`src/rtl/led_pattern_sequencer.sv`:
```
// rtl/led_pattern_sequencer.sv - LED bank scroll controller: step prescaler plus four-mode pattern sequencer
//
// Purpose:
//    Drives a red LED bank with a scrolling pattern and a green LED bank with a
//    one-hot mode indicator. A free-running prescaler produces one step per
//    2^DIV_EXP clocks. Each step moves the pattern according to the current
//    mode: rotate right, rotate left, bounce or blink. The mode advances on a
//    mode_next pulse. With auto_en set, it also advances after STEPS_PER_MODE
//    steps. A load pulse replaces the base pattern at runtime.
//
// Ports:
//    clk           in   system clock
//    reset         in   asynchronous, active-high reset
//    auto_en       in   enables automatic mode advance
//    mode_next     in   single-cycle pulse, advance to next mode
//    load          in   single-cycle pulse, capture load_pattern
//    load_pattern  in   [WIDTH] new base pattern
//    led_r         out  [WIDTH] current pattern (registered)
//    led_g         out  [WIDTH] one-hot mode indicator, bit[mode] set (registered)
//    mode          out  [2] current mode: 0=ROT_R, 1=ROT_L, 2=BOUNCE, 3=BLINK
//    step_tick     out  high for one clk cycle per step

module led_pattern_sequencer #(
   parameter int               WIDTH          = 8,
   parameter int               DIV_EXP        = 20,
   parameter int               STEPS_PER_MODE = 16,
   parameter logic [WIDTH-1:0] RESET_PATTERN  = 8'hC0
) (
   input  logic             clk,
   input  logic             reset,
   input  logic             auto_en,
   input  logic             mode_next,
   input  logic             load,
   input  logic [WIDTH-1:0] load_pattern,
   output logic [WIDTH-1:0] led_r,
   output logic [WIDTH-1:0] led_g,
   output logic [1:0]       mode,
   output logic             step_tick
);

   // Mode encodings; the increment order is the advance order.
   localparam logic [1:0] MODE_ROT_R  = 2'd0;
   localparam logic [1:0] MODE_ROT_L  = 2'd1;
   localparam logic [1:0] MODE_BOUNCE = 2'd2;
   localparam logic [1:0] MODE_BLINK  = 2'd3;

   // Bounce direction.
   localparam logic DIR_RIGHT = 1'b0;
   localparam logic DIR_LEFT  = 1'b1;

   localparam int              CNT_W     = (STEPS_PER_MODE > 1) ? $clog2(STEPS_PER_MODE) : 1;
   localparam logic [CNT_W-1:0] STEP_LAST = CNT_W'(STEPS_PER_MODE - 1);

   // ------------------------------------------------------------------
   // State
   // ------------------------------------------------------------------
   logic [DIV_EXP-1:0] prescaler;
   logic [WIDTH-1:0]   pat;
   logic [WIDTH-1:0]   base;
   logic [1:0]         mode_q;
   logic               dir;
   logic [CNT_W-1:0]   step_cnt;

   // ------------------------------------------------------------------
   // Next-state signals
   // ------------------------------------------------------------------
   logic [WIDTH-1:0]   pat_n;
   logic [WIDTH-1:0]   base_n;
   logic [1:0]         mode_n;
   logic               dir_n;
   logic [CNT_W-1:0]   cnt_n;
   logic [WIDTH-1:0]   led_g_n;

   logic [WIDTH-1:0]   rot_r;
   logic [WIDTH-1:0]   rot_l;
   logic [WIDTH-1:0]   step_pat;
   logic               step_dir;
   logic               auto_adv;

   // The tick is the all-ones prescaler state. The first tick therefore
   // lands in cycle 2^DIV_EXP after reset release, and it repeats with
   // that period regardless of loads or mode changes.
   assign step_tick = &prescaler;

   assign rot_r = {pat[0], pat[WIDTH-1:1]};
   assign rot_l = {pat[WIDTH-2:0], pat[WIDTH-1]};

   // Auto advance replaces the step that would have been the last one
   // in the current mode.
   assign auto_adv = step_tick && auto_en && (step_cnt == STEP_LAST);

   // ------------------------------------------------------------------
   // Per-mode step operation
   // ------------------------------------------------------------------
   always_comb begin
      step_pat = pat;
      step_dir = dir;
      case (mode_q)
         MODE_ROT_R: step_pat = rot_r;
         MODE_ROT_L: step_pat = rot_l;
         MODE_BOUNCE: begin
            // When both edge bits are set, the pattern cannot move without
            // one edge bit wrapping, so it holds. Otherwise the pattern
            // reverses as soon as a set bit reaches the edge it is moving
            // toward. This keeps the wrap path of the rotation unused.
            if (pat[0] && pat[WIDTH-1]) begin
               step_pat = pat;
            end else if ((dir == DIR_RIGHT) && pat[0]) begin
               step_dir = DIR_LEFT;
               step_pat = rot_l;
            end else if ((dir == DIR_LEFT) && pat[WIDTH-1]) begin
               step_dir = DIR_RIGHT;
               step_pat = rot_r;
            end else if (dir == DIR_LEFT) begin
               step_pat = rot_l;
            end else begin
               step_pat = rot_r;
            end
         end
         MODE_BLINK: step_pat = ~pat;
         default:    step_pat = pat;
      endcase
   end

   // ------------------------------------------------------------------
   // Priority: load > mode advance (manual or auto) > step
   // ------------------------------------------------------------------
   always_comb begin
      pat_n  = pat;
      base_n = base;
      mode_n = mode_q;
      dir_n  = dir;
      cnt_n  = step_cnt;

      if (load) begin
         // A coincident mode_next still advances the mode. The loaded
         // pattern is the one shown.
         base_n = load_pattern;
         pat_n  = load_pattern;
         dir_n  = DIR_RIGHT;
         cnt_n  = '0;
         if (mode_next) begin
            mode_n = mode_q + 2'd1;
         end
      end else if (mode_next || auto_adv) begin
         // Every mode starts from the base pattern with no shift on the
         // advancing edge. Any coincident step is dropped.
         mode_n = mode_q + 2'd1;
         pat_n  = base;
         dir_n  = DIR_RIGHT;
         cnt_n  = '0;
      end else if (step_tick) begin
         pat_n = step_pat;
         dir_n = step_dir;
         if (auto_en) begin
            cnt_n = step_cnt + 1'b1;
         end
      end

      // Holding auto_en low keeps the count clear. Re-enabling auto advance
      // therefore always gives the full number of steps.
      if (!auto_en) begin
         cnt_n = '0;
      end

      led_g_n = WIDTH'(1) << mode_n;
   end

   // ------------------------------------------------------------------
   // Registers
   // ------------------------------------------------------------------
   always_ff @(posedge clk or posedge reset) begin
      if (reset) begin
         prescaler <= '0;
         pat       <= RESET_PATTERN;
         base      <= RESET_PATTERN;
         mode_q    <= MODE_ROT_R;
         dir       <= DIR_RIGHT;
         step_cnt  <= '0;
         led_r     <= RESET_PATTERN;
         led_g     <= WIDTH'(1);
      end else begin
         prescaler <= prescaler + 1'b1;
         pat       <= pat_n;
         base      <= base_n;
         mode_q    <= mode_n;
         dir       <= dir_n;
         step_cnt  <= cnt_n;
         led_r     <= pat_n;
         led_g     <= led_g_n;
      end
   end

   assign mode = mode_q;

endmodule

```
`config.mk`:
```
export PLATFORM = asap7
export DESIGN_NAME = led_pattern_sequencer
export DESIGN_NICKNAME = d
export VERILOG_FILES = /design/src/rtl/led_pattern_sequencer.sv
export SDC_FILE = /design/constraint.sdc
export NUM_CORES = 1
export LEC_CHECK = 0
export BUFFER_PORTS_ARGS = -buffer_cell BUFx2_ASAP7_75t_R
export CORE_ASPECT_RATIO = 0.75
export CORE_UTILIZATION = 40
export CORNER = BC
export DETAILED_ROUTE_END_ITERATION = 7
export RECOVER_POWER = 100
export SETUP_SLACK_MARGIN = 5.0
export SYNTH_ARGS = -nofsm -noshare
export SYNTH_HDL_FRONTEND = slang
export SYNTH_SLANG_ARGS = --single-unit
```
`constraint.sdc`:
```
# times in ps, capacitances in fF
create_clock -name clk -period 500 [get_ports clk]
set_input_delay 50 -clock clk [delete_from_list [all_inputs] [get_ports clk]]
set_output_delay 50 -clock clk [all_outputs]
set_load 2 [all_outputs]
```
`asap7_excerpts/config.mk`:
```
# From asap7/config.mk (excerpt)
# A value set with ?= is a default, which the design's own settings replace.
export DONT_USE_CELLS          = *x1p*_ASAP7* *xp*_ASAP7*
export DONT_USE_CELLS          += SDF* ICG*
export PLACE_DENSITY ?= 0.60
export MIN_ROUTING_LAYER       ?= M2
export MIN_CLK_ROUTING_LAYER   ?= M4
export MAX_ROUTING_LAYER       ?= M7
```
`asap7_excerpts/tech.lef`:
```
# From asap7/lef/asap7_tech_1x_201209.lef (excerpt)
LAYER M1
  TYPE ROUTING ;
  DIRECTION VERTICAL ;
  PITCH 0.036 ;
  WIDTH 0.018 ;
END M1
LAYER M2
  TYPE ROUTING ;
  DIRECTION HORIZONTAL ;
  WIDTH 0.018 ;
  PITCH 0.045 0.036 ;
END M2
LAYER M3
  TYPE ROUTING ;
  DIRECTION VERTICAL ;
  PITCH 0.036 ;
  WIDTH 0.018 ;
END M3
LAYER M4
  TYPE ROUTING ;
  DIRECTION HORIZONTAL ;
  PITCH 0.048 ;
  WIDTH 0.024 ;
END M4
LAYER M5
  TYPE ROUTING ;
  DIRECTION VERTICAL ;
  PITCH 0.048 ;
  WIDTH 0.024 ;
END M5
LAYER M6
  TYPE ROUTING ;
  DIRECTION HORIZONTAL ;
  PITCH 0.064 ;
  WIDTH 0.032 ;
END M6
LAYER M7
  TYPE ROUTING ;
  DIRECTION VERTICAL ;
  PITCH 0.064 ;
  WIDTH 0.032 ;
  TYPE ROUTING ;
  DIRECTION VERTICAL ;
END M7
# From asap7/lef/asap7sc7p5t_28_R_1x_220121a.lef (excerpt)
SITE asap7sc7p5t
  CLASS CORE ;
  SIZE 0.054 BY 0.270 ;
END asap7sc7p5t
```
`asap7_excerpts/setRC.tcl`:
```
# From asap7/setRC.tcl (excerpt)
# Resistance in kohm and capacitance in fF, per um of wire. Final timing uses extracted values instead.
set_layer_rc -layer M2 -resistance 4.62311E-02 -capacitance 1.84542E-01
set_layer_rc -layer M3 -resistance 3.63251E-02 -capacitance 1.53955E-01
set_layer_rc -layer M4 -resistance 2.03083E-02 -capacitance 1.89434E-01
set_layer_rc -layer M5 -resistance 1.93005E-02 -capacitance 1.71593E-01
set_layer_rc -layer M6 -resistance 1.18619E-02 -capacitance 1.76146E-01
set_layer_rc -layer M7 -resistance 1.25311E-02 -capacitance 1.47030E-01
set_wire_rc -signal -resistance 3.23151E-02 -capacitance 1.73323E-01
set_wire_rc -clock -resistance 5.13971E-02 -capacitance 1.44549E-01
```
`asap7_excerpts/cells.lib`:
```
/* Parts of the Liberty data used for synthesis and timing (excerpt, values as in the source). It
   holds, for a selection of cell families, the type with the most instances after synthesis (run
   1). Some cells of the worst setup path after synthesis (run 1) are included. Some of that path's
   arcs have their delay table, in full. Further tables are examples, with their first few index
   points only. Units and nominal conditions, the same in each file, are given once. Everything else
   is left out. */
/* asap7/lib/NLDM/asap7sc7p5t_AO_RVT_FF_nldm_211120.lib.gz */
library (asap7sc7p5t_AO_RVT_FF_nldm_211120) {
  delay_model : table_lookup;
  capacitive_load_unit (1,ff);
  leakage_power_unit : "1pW";
  time_unit : "1ps";
  voltage_unit : "1V";
  input_threshold_pct_fall : 50;
  input_threshold_pct_rise : 50;
  nom_temperature : 0;
  nom_voltage : 0.77;
  output_threshold_pct_fall : 50;
  output_threshold_pct_rise : 50;
  slew_lower_threshold_pct_fall : 10;
  slew_lower_threshold_pct_rise : 10;
  slew_upper_threshold_pct_fall : 90;
  slew_upper_threshold_pct_rise : 90;
  operating_conditions (PVT_0P77V_0C) {
    process : 1;
    temperature : 0;
    voltage : 0.77;
  }
  cell (AO21x1_ASAP7_75t_R) {
    area : 0.08748;
    leakage_power () {
      value : 82.0151;
    }
    pin (Y) {
      direction : output;
      function : "(A1 * A2) + (B)";
    }
    pin (A1) {
      direction : input;
      capacitance : 0.620008;
      rise_capacitance : 0.620008;
      fall_capacitance : 0.611597;
    }
    pin (A2) {
      direction : input;
      capacitance : 0.634173;
      rise_capacitance : 0.634173;
      fall_capacitance : 0.634001;
    }
    pin (B) {
      direction : input;
      capacitance : 0.634463;
      rise_capacitance : 0.626818;
      fall_capacitance : 0.634463;
    }
  }
}
/* asap7/lib/NLDM/asap7sc7p5t_INVBUF_RVT_FF_nldm_220122.lib.gz */
library (asap7sc7p5t_INVBUF_RVT_FF_nldm_211120) {
  cell (INVx1_ASAP7_75t_R) {
    area : 0.04374;
    leakage_power () {
      value : 32.6162;
    }
    pin (Y) {
      direction : output;
      function : "!A";
    }
    pin (A) {
      direction : input;
      capacitance : 0.683716;
      rise_capacitance : 0.683678;
      fall_capacitance : 0.683716;
    }
  }
}
/* asap7/lib/NLDM/asap7sc7p5t_OA_RVT_FF_nldm_211120.lib.gz */
library (asap7sc7p5t_OA_RVT_FF_nldm_211120) {
  cell (OA21x2_ASAP7_75t_R) {
    area : 0.10206;
    leakage_power () {
      value : 118.393;
    }
    pin (Y) {
      direction : output;
      function : "(A1 * B) + (A2 * B)";
    }
    pin (A1) {
      direction : input;
      capacitance : 0.618357;
      rise_capacitance : 0.61012;
      fall_capacitance : 0.618357;
    }
    pin (A2) {
      direction : input;
      capacitance : 0.64849;
      rise_capacitance : 0.64849;
      fall_capacitance : 0.648421;
    }
    pin (B) {
      direction : input;
      capacitance : 0.636321;
      rise_capacitance : 0.636321;
      fall_capacitance : 0.629252;
    }
  }
}
/* asap7/lib/NLDM/asap7sc7p5t_SIMPLE_RVT_FF_nldm_211120.lib.gz */
library (asap7sc7p5t_SIMPLE_RVT_FF_nldm_250407) {
  lu_table_template (delay_template_7x7) {
    variable_1 : input_net_transition;
    variable_2 : total_output_net_capacitance;
  }
  cell (OR4x2_ASAP7_75t_R) {
    area : 0.11664;
    pin (Y) {
      direction : output;
      function : "(A) + (B) + (C) + (D)";
      timing () {
        related_pin : "A";
        timing_sense : positive_unate;
        timing_type : combinational;
        cell_fall (delay_template_7x7) {
          index_1 ("5, 10, 20, 40, 80, 160, 320");
          index_2 ("1.44, 2.88, 5.76, 11.52, 23.04, 46.08, 92.16");
          values ( \
            "27.9119, 31.1941, 36.4404, 45.0127, 59.8455, 87.334, 141.021", \
            "28.9466, 32.2239, 37.4677, 46.0599, 60.8753, 88.3536, 142.063", \
            "31.5545, 34.8224, 40.0703, 48.6542, 63.4762, 90.974, 144.673", \
            "37.1811, 40.4556, 45.665, 54.2559, 69.1126, 96.5948, 150.291", \
            "45.9979, 49.3401, 54.6352, 63.3856, 78.4362, 106.023, 159.702", \
            "59.3138, 62.7514, 68.1628, 76.8966, 91.9542, 119.732, 173.719", \
            "79.8434, 83.5457, 89.3752, 98.5096, 113.679, 141.357, 195.274" \
          );
        }
      }
    }
    pin (A) {
      direction : input;
      capacitance : 0.656953;
      rise_capacitance : 0.656953;
      fall_capacitance : 0.655805;
    }
    pin (B) {
      direction : input;
      capacitance : 0.61397;
      rise_capacitance : 0.602273;
      fall_capacitance : 0.61397;
    }
    pin (C) {
      direction : input;
      capacitance : 0.611683;
      rise_capacitance : 0.599487;
      fall_capacitance : 0.611683;
    }
    pin (D) {
      direction : input;
      capacitance : 0.629715;
      rise_capacitance : 0.616013;
      fall_capacitance : 0.629715;
    }
  }
  cell (XOR2x2_ASAP7_75t_R) {
    area : 0.16038;
    cell_leakage_power : 157.72;
    leakage_power () {
      value : 157.72;
    }
    pin (Y) {
      direction : output;
      function : "(A * !B) + (!A * B)";
    }
    pin (A) {
      direction : input;
      capacitance : 0.995826;
      rise_capacitance : 0.918719;
      fall_capacitance : 0.995826;
    }
    pin (B) {
      direction : input;
      capacitance : 1.08174;
      rise_capacitance : 1.08174;
      fall_capacitance : 1.0752;
    }
  }
}
/* asap7/lib/NLDM/asap7sc7p5t_SEQ_RVT_FF_nldm_220123.lib */
library (asap7sc7p5t_SEQ_RVT_FF_nldm_220123) {
  lu_table_template (delay_template_7x7) {
    variable_1 : input_net_transition;
    variable_2 : total_output_net_capacitance;
  }
  power_lut_template (passive_power_template_7x1) {
    variable_1 : input_transition_time;
  }
  cell (DFFASRHQNx1_ASAP7_75t_R) {
    area : 0.37908;
    leakage_power () {
      value : 190.671;
    }
    pin (QN) {
      direction : output;
      function : "IQN";
      timing () {
        related_pin : "CLK";
        timing_sense : non_unate;
        timing_type : rising_edge;
        cell_fall (delay_template_7x7) {
          index_1 ("5, 10, 20, 40, 80, 160, 320");
          index_2 ("0.72, 1.44, 2.88, 5.76, 11.52, 23.04, 46.08");
          values ( \
            "36.5224, 40.4407, 46.7566, 56.3899, 71.9257, 99.6584, 153.253", \
            "38.0546, 41.9779, 48.2945, 57.9249, 73.4601, 101.169, 154.744", \
            "40.8568, 44.7739, 51.0991, 60.73, 76.2625, 103.966, 157.508", \
            "45.0069, 48.9207, 55.2367, 64.8754, 80.4174, 108.155, 161.747", \
            "50.5199, 54.4289, 60.7485, 70.3828, 85.9414, 113.695, 167.257", \
            "57.7569, 61.6462, 67.9493, 77.5765, 93.1119, 120.851, 174.49", \
            "66.8251, 70.6945, 76.9778, 86.5942, 102.135, 129.85, 183.41" \
          );
        }
      }
    }
    pin (CLK) {
      direction : input;
      capacitance : 0.503152;
      rise_capacitance : 0.503152;
      fall_capacitance : 0.502958;
      internal_power () {
        when : "(!D * !RESETN * !SETN * !QN)";
        rise_power (passive_power_template_7x1) {
          index_1 ("5, 10, 20");
          values ( \
            "0.3345, 0.32966, 0.324972" \
          );
        }
      }
    }
    pin (D) {
      direction : input;
      capacitance : 0.623429;
      rise_capacitance : 0.623429;
      fall_capacitance : 0.620511;
    }
    pin (RESETN) {
      direction : input;
      capacitance : 0.802909;
      rise_capacitance : 0.802909;
      fall_capacitance : 0.800303;
    }
    pin (SETN) {
      direction : input;
      capacitance : 1.16446;
      rise_capacitance : 1.16211;
      fall_capacitance : 1.16446;
    }
    ff (IQN,IQNN) {
      clear : "!SETN";
      clocked_on : "CLK";
      next_state : "!D";
      preset : "!RESETN";
    }
  }
}
```
---- The excerpt's cells in the synthesized netlist (run 1) ----
instances and area
  library cell      count  total area (µm²)
  DFFASRHQNx1       47     17.817
  INVx1             24     1.050
  OA21x2            18     1.837
  XOR2x2            16     2.566
  AO21x1            14     1.225
  OR4x2             2      0.233
  other types (28)  127    13.253
  total             248    37.981

---- Worst setup path after synthesis (run 1), arc by arc ----
Ideal clock, no wire load.
launch
  kind .................................... register to register
  launch clock arrival .................... 0.0 ps
arc by arc
  library cell  timing arc  edges       input slew (ps)  fanout  load capacitance (fF)  cell delay (ps)  output arrival (ps)
  DFFASRHQNx1   CLK->QN     rise->fall  0.0              5       4.15                   49.5             49.5
  OR4x2         A->Y        fall->fall  32.9             6       4.60                   41.6             91.0
  OR4x2         B->Y        fall->fall  20.5             5       4.33                   39.0             130.0
  OR3x1         A->Y        fall->fall  19.7             1       1.33                   24.1             154.1
  BUFx6f        A->Y        fall->fall  11.7             9       8.59                   16.8             171.0
  NAND2x2       B->Y        fall->rise  10.8             4       2.97                   10.4             181.4
  AND5x1        D->Y        rise->rise  23.2             1       0.65                   31.2             212.6
  OA21x2        A2->Y       rise->rise  12.0             1       0.62                   15.7             228.3
end of the path
  arrival time ............................ 228.3 ps
  required time ........................... 485.4 ps
  setup slack ............................. 257.0 ps

==> results of run 1 <==
## sequential cells by signal, summed over array words and instances, names as in the netlist
signal and flops:
mode 2, pat 8, dir 1, base 8, led_g 4, step_cnt 4
prescaler 20
## cell families after synthesis
logic type      after synthesis  synth area share [%]
buf+inv                      38                  6.03
other cells                   2                 0.230
xor+xnor                     18                  7.60
compound gates               73                  21.9
flops                        47                  46.9
simple gates                 70                  17.4
## per-layer routing
metal | up-vias | part of all wire, % | global-route usage, %
M7 | - | 0 | 0
M6 | 0 | 0 | 0
M5 | 0 | 3.3 | 2.14
M4 | 24 | 8.2 | 1.89
M3 | 119 | 41 | 10.2
M2 | 1418 | 47 | 15.4
M1 | 941 | - | -
## worst paths after layout
| kind | from | endpoint | slack (ps) | depth (start not counted) |
|---|---|---|---|---|
| min in group asynchronous | reset | prescaler[1] | 54 | 2 |
| worst max register to register | prescaler[0] | pat[2] | 194 | 6 |
| worst min-delay path | auto_en | step_cnt[0] | 19 | 2 |
| max in group asynchronous | reset | base[5] | 358 | 3 |
| worst min register to register | prescaler[0] | prescaler[0] | 41 | 0 |
| worst max-delay path | prescaler[0] | step_tick | 182 | 5 |
## stage by stage
step                      total power (uW)  setup WS [ps]  instances  util, %  hold slack, ps
after global placement                 330            207        371     47.1            42.1
after CTS                              419            184        379     48.2            19.1
after detailed placement               330            205        371     47.1            43.6
after global routing                   431            171        379     48.1            18.2
final                                  416            182        379     48.1            18.9
after floorplan                        299            257        297        -            40.4
## power by group through the flow
stage               sequential, uW  clock (uW)  combinational [uW]
floorplan                      144           0                 155
global placement               159           0                 171
detailed placement             159           0                 171
CTS                            156        91.5                 171
global route                   158        94.8                 178
finish                         156        90.1                 170
## placed cells by master, fill, tap and decap left out, drive strengths merged, types with 2 or more instances in the layout
| cell | instances |
|---|---|
| AND2 | 7 |
| XNOR2 | 2 |
| NAND2 | 13 |
| OR3 | 16 |
| AO221 | 2 |
| TIELO | 4 |
| AND3 | 10 |
| BUF | 34 |
| AND4 | 3 |
| DFFASRHQN | 47 |
| AO21 | 14 |
| AOI22 | 7 |
| OA21 | 18 |
| OR4 | 6 |
| OA211 | 6 |
| OAI22 | 4 |
| INV | 26 |
| NOR2 | 5 |
| XOR2 | 16 |
| TIEHI | 47 |
| OAI21 | 15 |
| AOI21 | 5 |
| OR2 | 7 |
## cell type report
type	count	share of cell area (%)
Multi-Input combinational cell	161	40.8
Timing Repair Buffer	28	4.69
Tie cell	51	5.12
Clock inverter	2	0.402
Tap cell	60	4.02
Sequential cell	47	40.9
Clock buffer	6	1.71
Inverter	24	2.41
==> results.toml, run 1 <==
[run_status]
outcome = "finished clean"

[setup_path]
cp_cell_sequence = "OR4x1 > OR4x1 > OR3x1 > INVx1 > BUFx2"
cp_common_cell = "OR4x1"
path_max_fanout = 9
slowest_delay_ps = 57
crit_family = "simple AND/OR/NAND/NOR gates"
path_buf_inv = 2
cp_data_arrival_time_ps = 268
critPathKind = "register to output port"
startpoint_type = "register"
worst_path_max_delay_cell = "DFFASRHQNx1"
worst_ep_required_time_ps = 450
cp-end-kind = "output port"

[cts]
tritoncts = "done"
numClockSinks = 47
h-tree-depth = 2
clkTransAtPathRegs_ps = 21
holdBufCountCts = 0
cts-root-buf = "BUFx4"
cts-resized-gates = 0
cts_made_buffers = 5
clkLatencyLatePin_ps = 44
clockBufferDepth = 2
cts_setup_buffers = 0

[global_route]
grt.overflow.total = 0
grt_pass1_wl_mm = 1.08
grtUsageTotal_pct = 6.00
grt_max_degree = 32
grt_pass1_vias = 2246

[floorplan]
pin_count = 32
die_w_um = 13.3
initial_core_util_pct = 41.9
dieArea_um2 = 138
core_um2 = 90.5
dieHeight_um = 10.4
rows = 30

[yosys]
async_flop_share_pct = 100
ys_seq_area_share_pct = 46.9
yosysMostFrequentCell = "DFFASRHQNx1"
ys_types = 34
ys_seq_elements = 47
synth_flop_cell = "DFFASRHQNx1"
syn_area_per_cell_um2 = 0.153
synth_top_area_share_pct = 46.9
ys_top_cells_by_count = "47 x DFFASRHQNx1, 24 x INVx1, 18 x OA21x2"
netlist_area_um2 = 38.0
yosysWarnings = 1
synth_top_area_cell = "DFFASRHQNx1"
synth.area.top_cells = "DFFASRHQNx1 47%, XOR2x2 6.8%, OA21x2 4.8%, OAI21x1 4.6%, AO21x1 3.2%"
syn_inst = 248

[detailed_routing]
drc = 0
dr.pass1.iters = 2
initialDrtViolationCount = 54
dr_wl_m4_um = 55
wl_m3_um = 276
final_antenna_net_count = 0
vias_per_cell = 6.60
via_count = 2502
drt-m2-wl_um = 313
wl_per_cell_um = 1.76
wirelength_um = 668

[timing]
fin_skew_ps = 2.74
slew_headroom_pct = 36.9
layout_min_cycle_time_ps = 318
tightest_slew_ps = 202
slew_viol_final = 0
min_period_over_period_pct = 63.7
finalHoldViolations = 0
rsz0062_at_grt = "false"
setup_violations = 0
fin_setup_tns_ps = 0
fmax_mhz = 3140

[power]
leakagePower_uw = 0.0197
p_switching_uw = 165
powerDensity_nw_per_um2 = 9560
peakVddDrop_uv = 4890
pwr-share-clk_pct = 21.6
swShare_pct = 39.6
p_int_uw = 251
p_comb_share_pct = 40.9
power_frac_seq_pct = 37.5

[placed_design]
portBuffers = 27
dp.final_hpwl_um = 502
gp_congestion = 0.518
place_area_um2 = 42.7

[final_layout]
drive_gt1_share_pct = 29.8
nNetsFinal = 331
final_cell_area_um2 = 43.6
syn_to_final_growth_pct = 14.7
diodes = 0
fillers = 461
layout.area.seq_um2 = 17.8
multi_input_area_um2 = 17.8

[worst_hold_path]
hold_class = "primary input to register"

[job]
cap_violations = 0
Note: power is estimated with default switching activity, not from simulation.
==> run 2: changes to the inputs <==
clock period = 300 ps   (was 500 ps; I/O delays follow)
==> results.toml, run 2 (synthesized netlist as in run 1, its figures left out) <==
[run_status]
outcome = "finished clean"

[timing]
slew_headroom_pct = 55.9
finalHoldViolations = 0
min_period_over_period_pct = 96.3
setup_violations = 0
tightest_slew_ps = 141
rsz0062_at_grt = "false"
layout_min_cycle_time_ps = 289
slew_viol_final = 0
holdWs_ps = 2.01
fin_setup_tns_ps = 0
fin_skew_ps = 3.22
fmax_mhz = 3460

[floorplan]
pin_count = 32
dieHeight_um = 10.4
rows = 30
dieArea_um2 = 138
initial_core_util_pct = 41.9
die_w_um = 13.3
core_um2 = 90.5

[setup_path]
worst_ep_required_time_ps = 270
path_max_fanout = 6
r2r_setup_slack_ps = 41
cp_data_arrival_time_ps = 259
critPathKind = "register to output port"
startpoint_type = "register"
r2r_cells = 7
cp-end-kind = "output port"

[placed_design]
gp_congestion = 0.514
dp.final_hpwl_um = 516
portBuffers = 27
place_area_um2 = 42.9

[global_route]
grt_pass1_wl_mm = 1.12
grtUsageTotal_pct = 6.26
grt.overflow.total = 0
grt_pass1_vias = 2279
grt_max_degree = 38

[worst_hold_path]
hold_class = "primary input to register"
min_path_cells = 2

[cts]
clkLatencyLatePin_ps = 44
clkTransAtPathRegs_ps = 21
numClockSinks = 47
h-tree-depth = 2
clockBufferDepth = 2
tritoncts = "done"
cts-root-buf = "BUFx4"
cts_made_buffers = 5

[final_layout]
final_cell_area_um2 = 44.2
nNetsFinal = 340
top_regs = "prescaler: 20 flops, base: 8 flops, pat: 8 flops"
final_cell_mix = "47 x DFFASRHQNx1, 47 x TIEHIx1, 36 x BUFx2"
layout.area.seq_um2 = 17.8
diodes = 0
regMostFlops = "prescaler"
fillers = 509
largest_reg_flops = 20
drive_gt1_share_pct = 32.0
syn_to_final_growth_pct = 16.3
multi_input_area_um2 = 17.7

[detailed_routing]
wirelength_um = 699
top_layer = "M5"
vias_per_cell = 6.67
wl_m3_um = 307
dr.pass1.iters = 3
drt-m2-wl_um = 324
wl_per_cell_um = 1.80
via_count = 2589
drc = 0
final_antenna_net_count = 0
dr_wl_m4_um = 48
initialDrtViolationCount = 68

[power]
p_total_uw = 695
peakVddDrop_uv = 7580
powerDensity_nw_per_um2 = 15700
leakagePower_uw = 0.0204

[job]
cap_violations = 0
## run 2: changes by cell type in the layout (fill, tap and decap cells not counted), sizes merged
cell | previous run | this run
INV | 26 | 25
BUF | 34 | 44
## run 2: layout make-up
class                      instances  area share, %
clock inverter                     1          0.198
tap                               60           3.96
tie                               51           5.05
sequential                        47           40.3
clock buffer                       7           1.95
multi-input combinational        161           40.0
inverter                          24           2.38
timing repair buffer              37           6.14
## run 2: what timing repair did
action	4_1_cts	5_1_grt
resized for setup	0	1
pin swaps	0	1
setup buffers	1	3
hold buffers	2	1
endpoints found under the setup margin	1	1
hold endpoints to repair	11	1
## run 2: per-stage QoR
stage | utilization (%) | cells | worst slack (ps)
after floorplan | - | 297 | 57.0
after global placement | 47.4 | 373 | 44.5
after detailed placement | 47.4 | 373 | 41.7
after CTS | 48.7 | 384 | 5.02
after global routing | 48.8 | 388 | 3.63
final | 48.8 | 388 | 11.1
## run 2: worst paths after layout
kind	start	endpoint
worst min register to register	base[7]	base[7]
worst max register to register	prescaler[1]	pat[2]
max in group asynchronous	reset	base[7]
worst max-delay path	prescaler[1]	step_tick
worst min-delay path	load_pattern[4]	base[4]
min in group asynchronous	reset	led_g[1]
## run 2: critical path, stage by stage (launching register included)
cell	delay, ps
DFFASRHQNx1	52
OR4x1	40
OR4x2	42
OR3x2	32
BUFx2	22
INVx1	9
BUFx2	16
## run 2: metal layers
| metal | track usage, % | up-vias |
|---|---|---|
| M2 | 16.2 | 1500 |
| M7 | 0 | - |
| M1 | - | 959 |
| M4 | 2.09 | 22 |
| M3 | 10.8 | 108 |
| M6 | 0 | 0 |
| M5 | 1.87 | 0 |
## run 2: report_power, final
| group | internal (uW) | switching (uW) | total, uW |
|---|---|---|---|
| clock network | 72.1 | 78.3 | 150 |
| registers | 214 | 45.9 | 260 |
| logic | 138 | 147 | 284 |
==> run 3: changes to the inputs <==
clock period = 360 ps   (was 300 ps; I/O delays follow)
==> results.toml, run 3 (synthesized netlist as in run 1, its figures left out) <==
[floorplan]
initial_core_util_pct = 41.9
dieArea_um2 = 138
rows = 30
dieHeight_um = 10.4
core_um2 = 90.5
die_w_um = 13.3
pin_count = 32

[timing]
fin_setup_tns_ps = 0
fmax_mhz = 3290
tightest_slew_ps = 126
setup_violations = 0
fin_skew_ps = 2.58
slew_headroom_pct = 60.5
min_period_over_period_pct = 84.6
layout_min_cycle_time_ps = 304
rsz0062_at_grt = "false"
finalHoldViolations = 0
slew_viol_final = 0

[final_layout]
diodes = 0
top_regs = "prescaler: 20 flops, base: 8 flops, pat: 8 flops"
largest_reg_flops = 20
utilization_pct = 48.3
nNetsFinal = 333
final_cell_mix = "47 x DFFASRHQNx1, 47 x TIEHIx1, 31 x BUFx2"
syn_to_final_growth_pct = 15.0
final_cell_area_um2 = 43.7
drive_gt1_share_pct = 30.2
regMostFlops = "prescaler"

[detailed_routing]
initialDrtViolationCount = 55
dr_wl_m4_um = 48
dr.pass1.iters = 2
wl_per_cell_um = 1.77
vias_per_cell = 6.69
drt-m2-wl_um = 312
wirelength_um = 675
drc = 0
wl_m3_um = 294
via_count = 2547
final_antenna_net_count = 0

[cts]
clkLatencyLatePin_ps = 43
numClockSinks = 47
cts_made_buffers = 5
clkTransAtPathRegs_ps = 20
cts-resized-gates = 0
holdBufCountCts = 0
cts-root-buf = "BUFx4"
tritoncts = "done"
h-tree-depth = 2
clockBufferDepth = 2
cts_setup_buffers = 0

[placed_design]
gp_congestion = 0.524
dp.final_hpwl_um = 506
place_area_um2 = 42.9
portBuffers = 27

[setup_path]
worst_ep_required_time_ps = 324
r2r_setup_slack_ps = 59
critPathKind = "register to output port"
cp-end-kind = "output port"
path_max_fanout = 9
startpoint_type = "register"
cp_data_arrival_time_ps = 268

[global_route]
grtUsageTotal_pct = 6.22
grt_pass1_vias = 2314
grt.overflow.total = 0
grt_max_degree = 18
grt_pass1_wl_mm = 1.12

[power]
leakagePower_uw = 0.0198
powerDensity_nw_per_um2 = 13200
peakVddDrop_uv = 6710

[worst_hold_path]
hold_class = "primary input to register"

[job]
cap_violations = 0

[run_status]
outcome = "finished clean"
## run 3: final timing paths
kind	startpoint	endpoint	depth (start not counted)
max	prescaler[0]	step_tick	5
min in group asynchronous	reset	prescaler[19]	2
max reg2reg	prescaler[0]	pat[7]	6
min	auto_en	step_cnt[0]	2
max in group asynchronous	reset	led_g[0]	3
min reg2reg	prescaler[0]	prescaler[0]	0
## run 3: per-stage QoR
stage	setup WS (ps)	total power [uW]	hold slack, ps	cells
5_1_grt	45.8	595	5.76	381
4_1_cts	60.3	578	5.55	381
3_5_place_dp	68.5	459	43.1	373
3_3_place_gp	73.0	459	42.1	373
2_1_floorplan	117	415	34.8	297
6_report	55.6	575	6.13	381
## run 3: power by group
group          switching [uW]  internal, uW
Clock                    61.9          59.2
Sequential               38.0           179
Combinational             122           115
Total                     222           353
## run 3: final cells by class
type	instances	area, um2
Clock buffer	8	0.889
Fill cell	516	46.8
Inverter	24	1.05
Multi-Input combinational cell	161	17.8
Sequential cell	47	17.8
Tap cell	60	1.75
Tie cell	51	2.23
Timing Repair Buffer	30	2.20
## run 3: critical path, stage by stage (launching register included)
cell         delay (ps)
DFFASRHQNx1          57
OR4x1                44
OR4x1                42
OR3x1                48
INVx1                15
BUFx2                17
## run 3: routing by layer
layer  vias to the layer above  share of wire (%)  GRT usage [%]
M1                         945                  -              -
M2                        1443                 46           16.0
M3                         135                 44           10.9
M4                          24                7.1           1.77
M5                           0                3.0           1.96
M6                           0                  0              0
M7                           -                  0              0
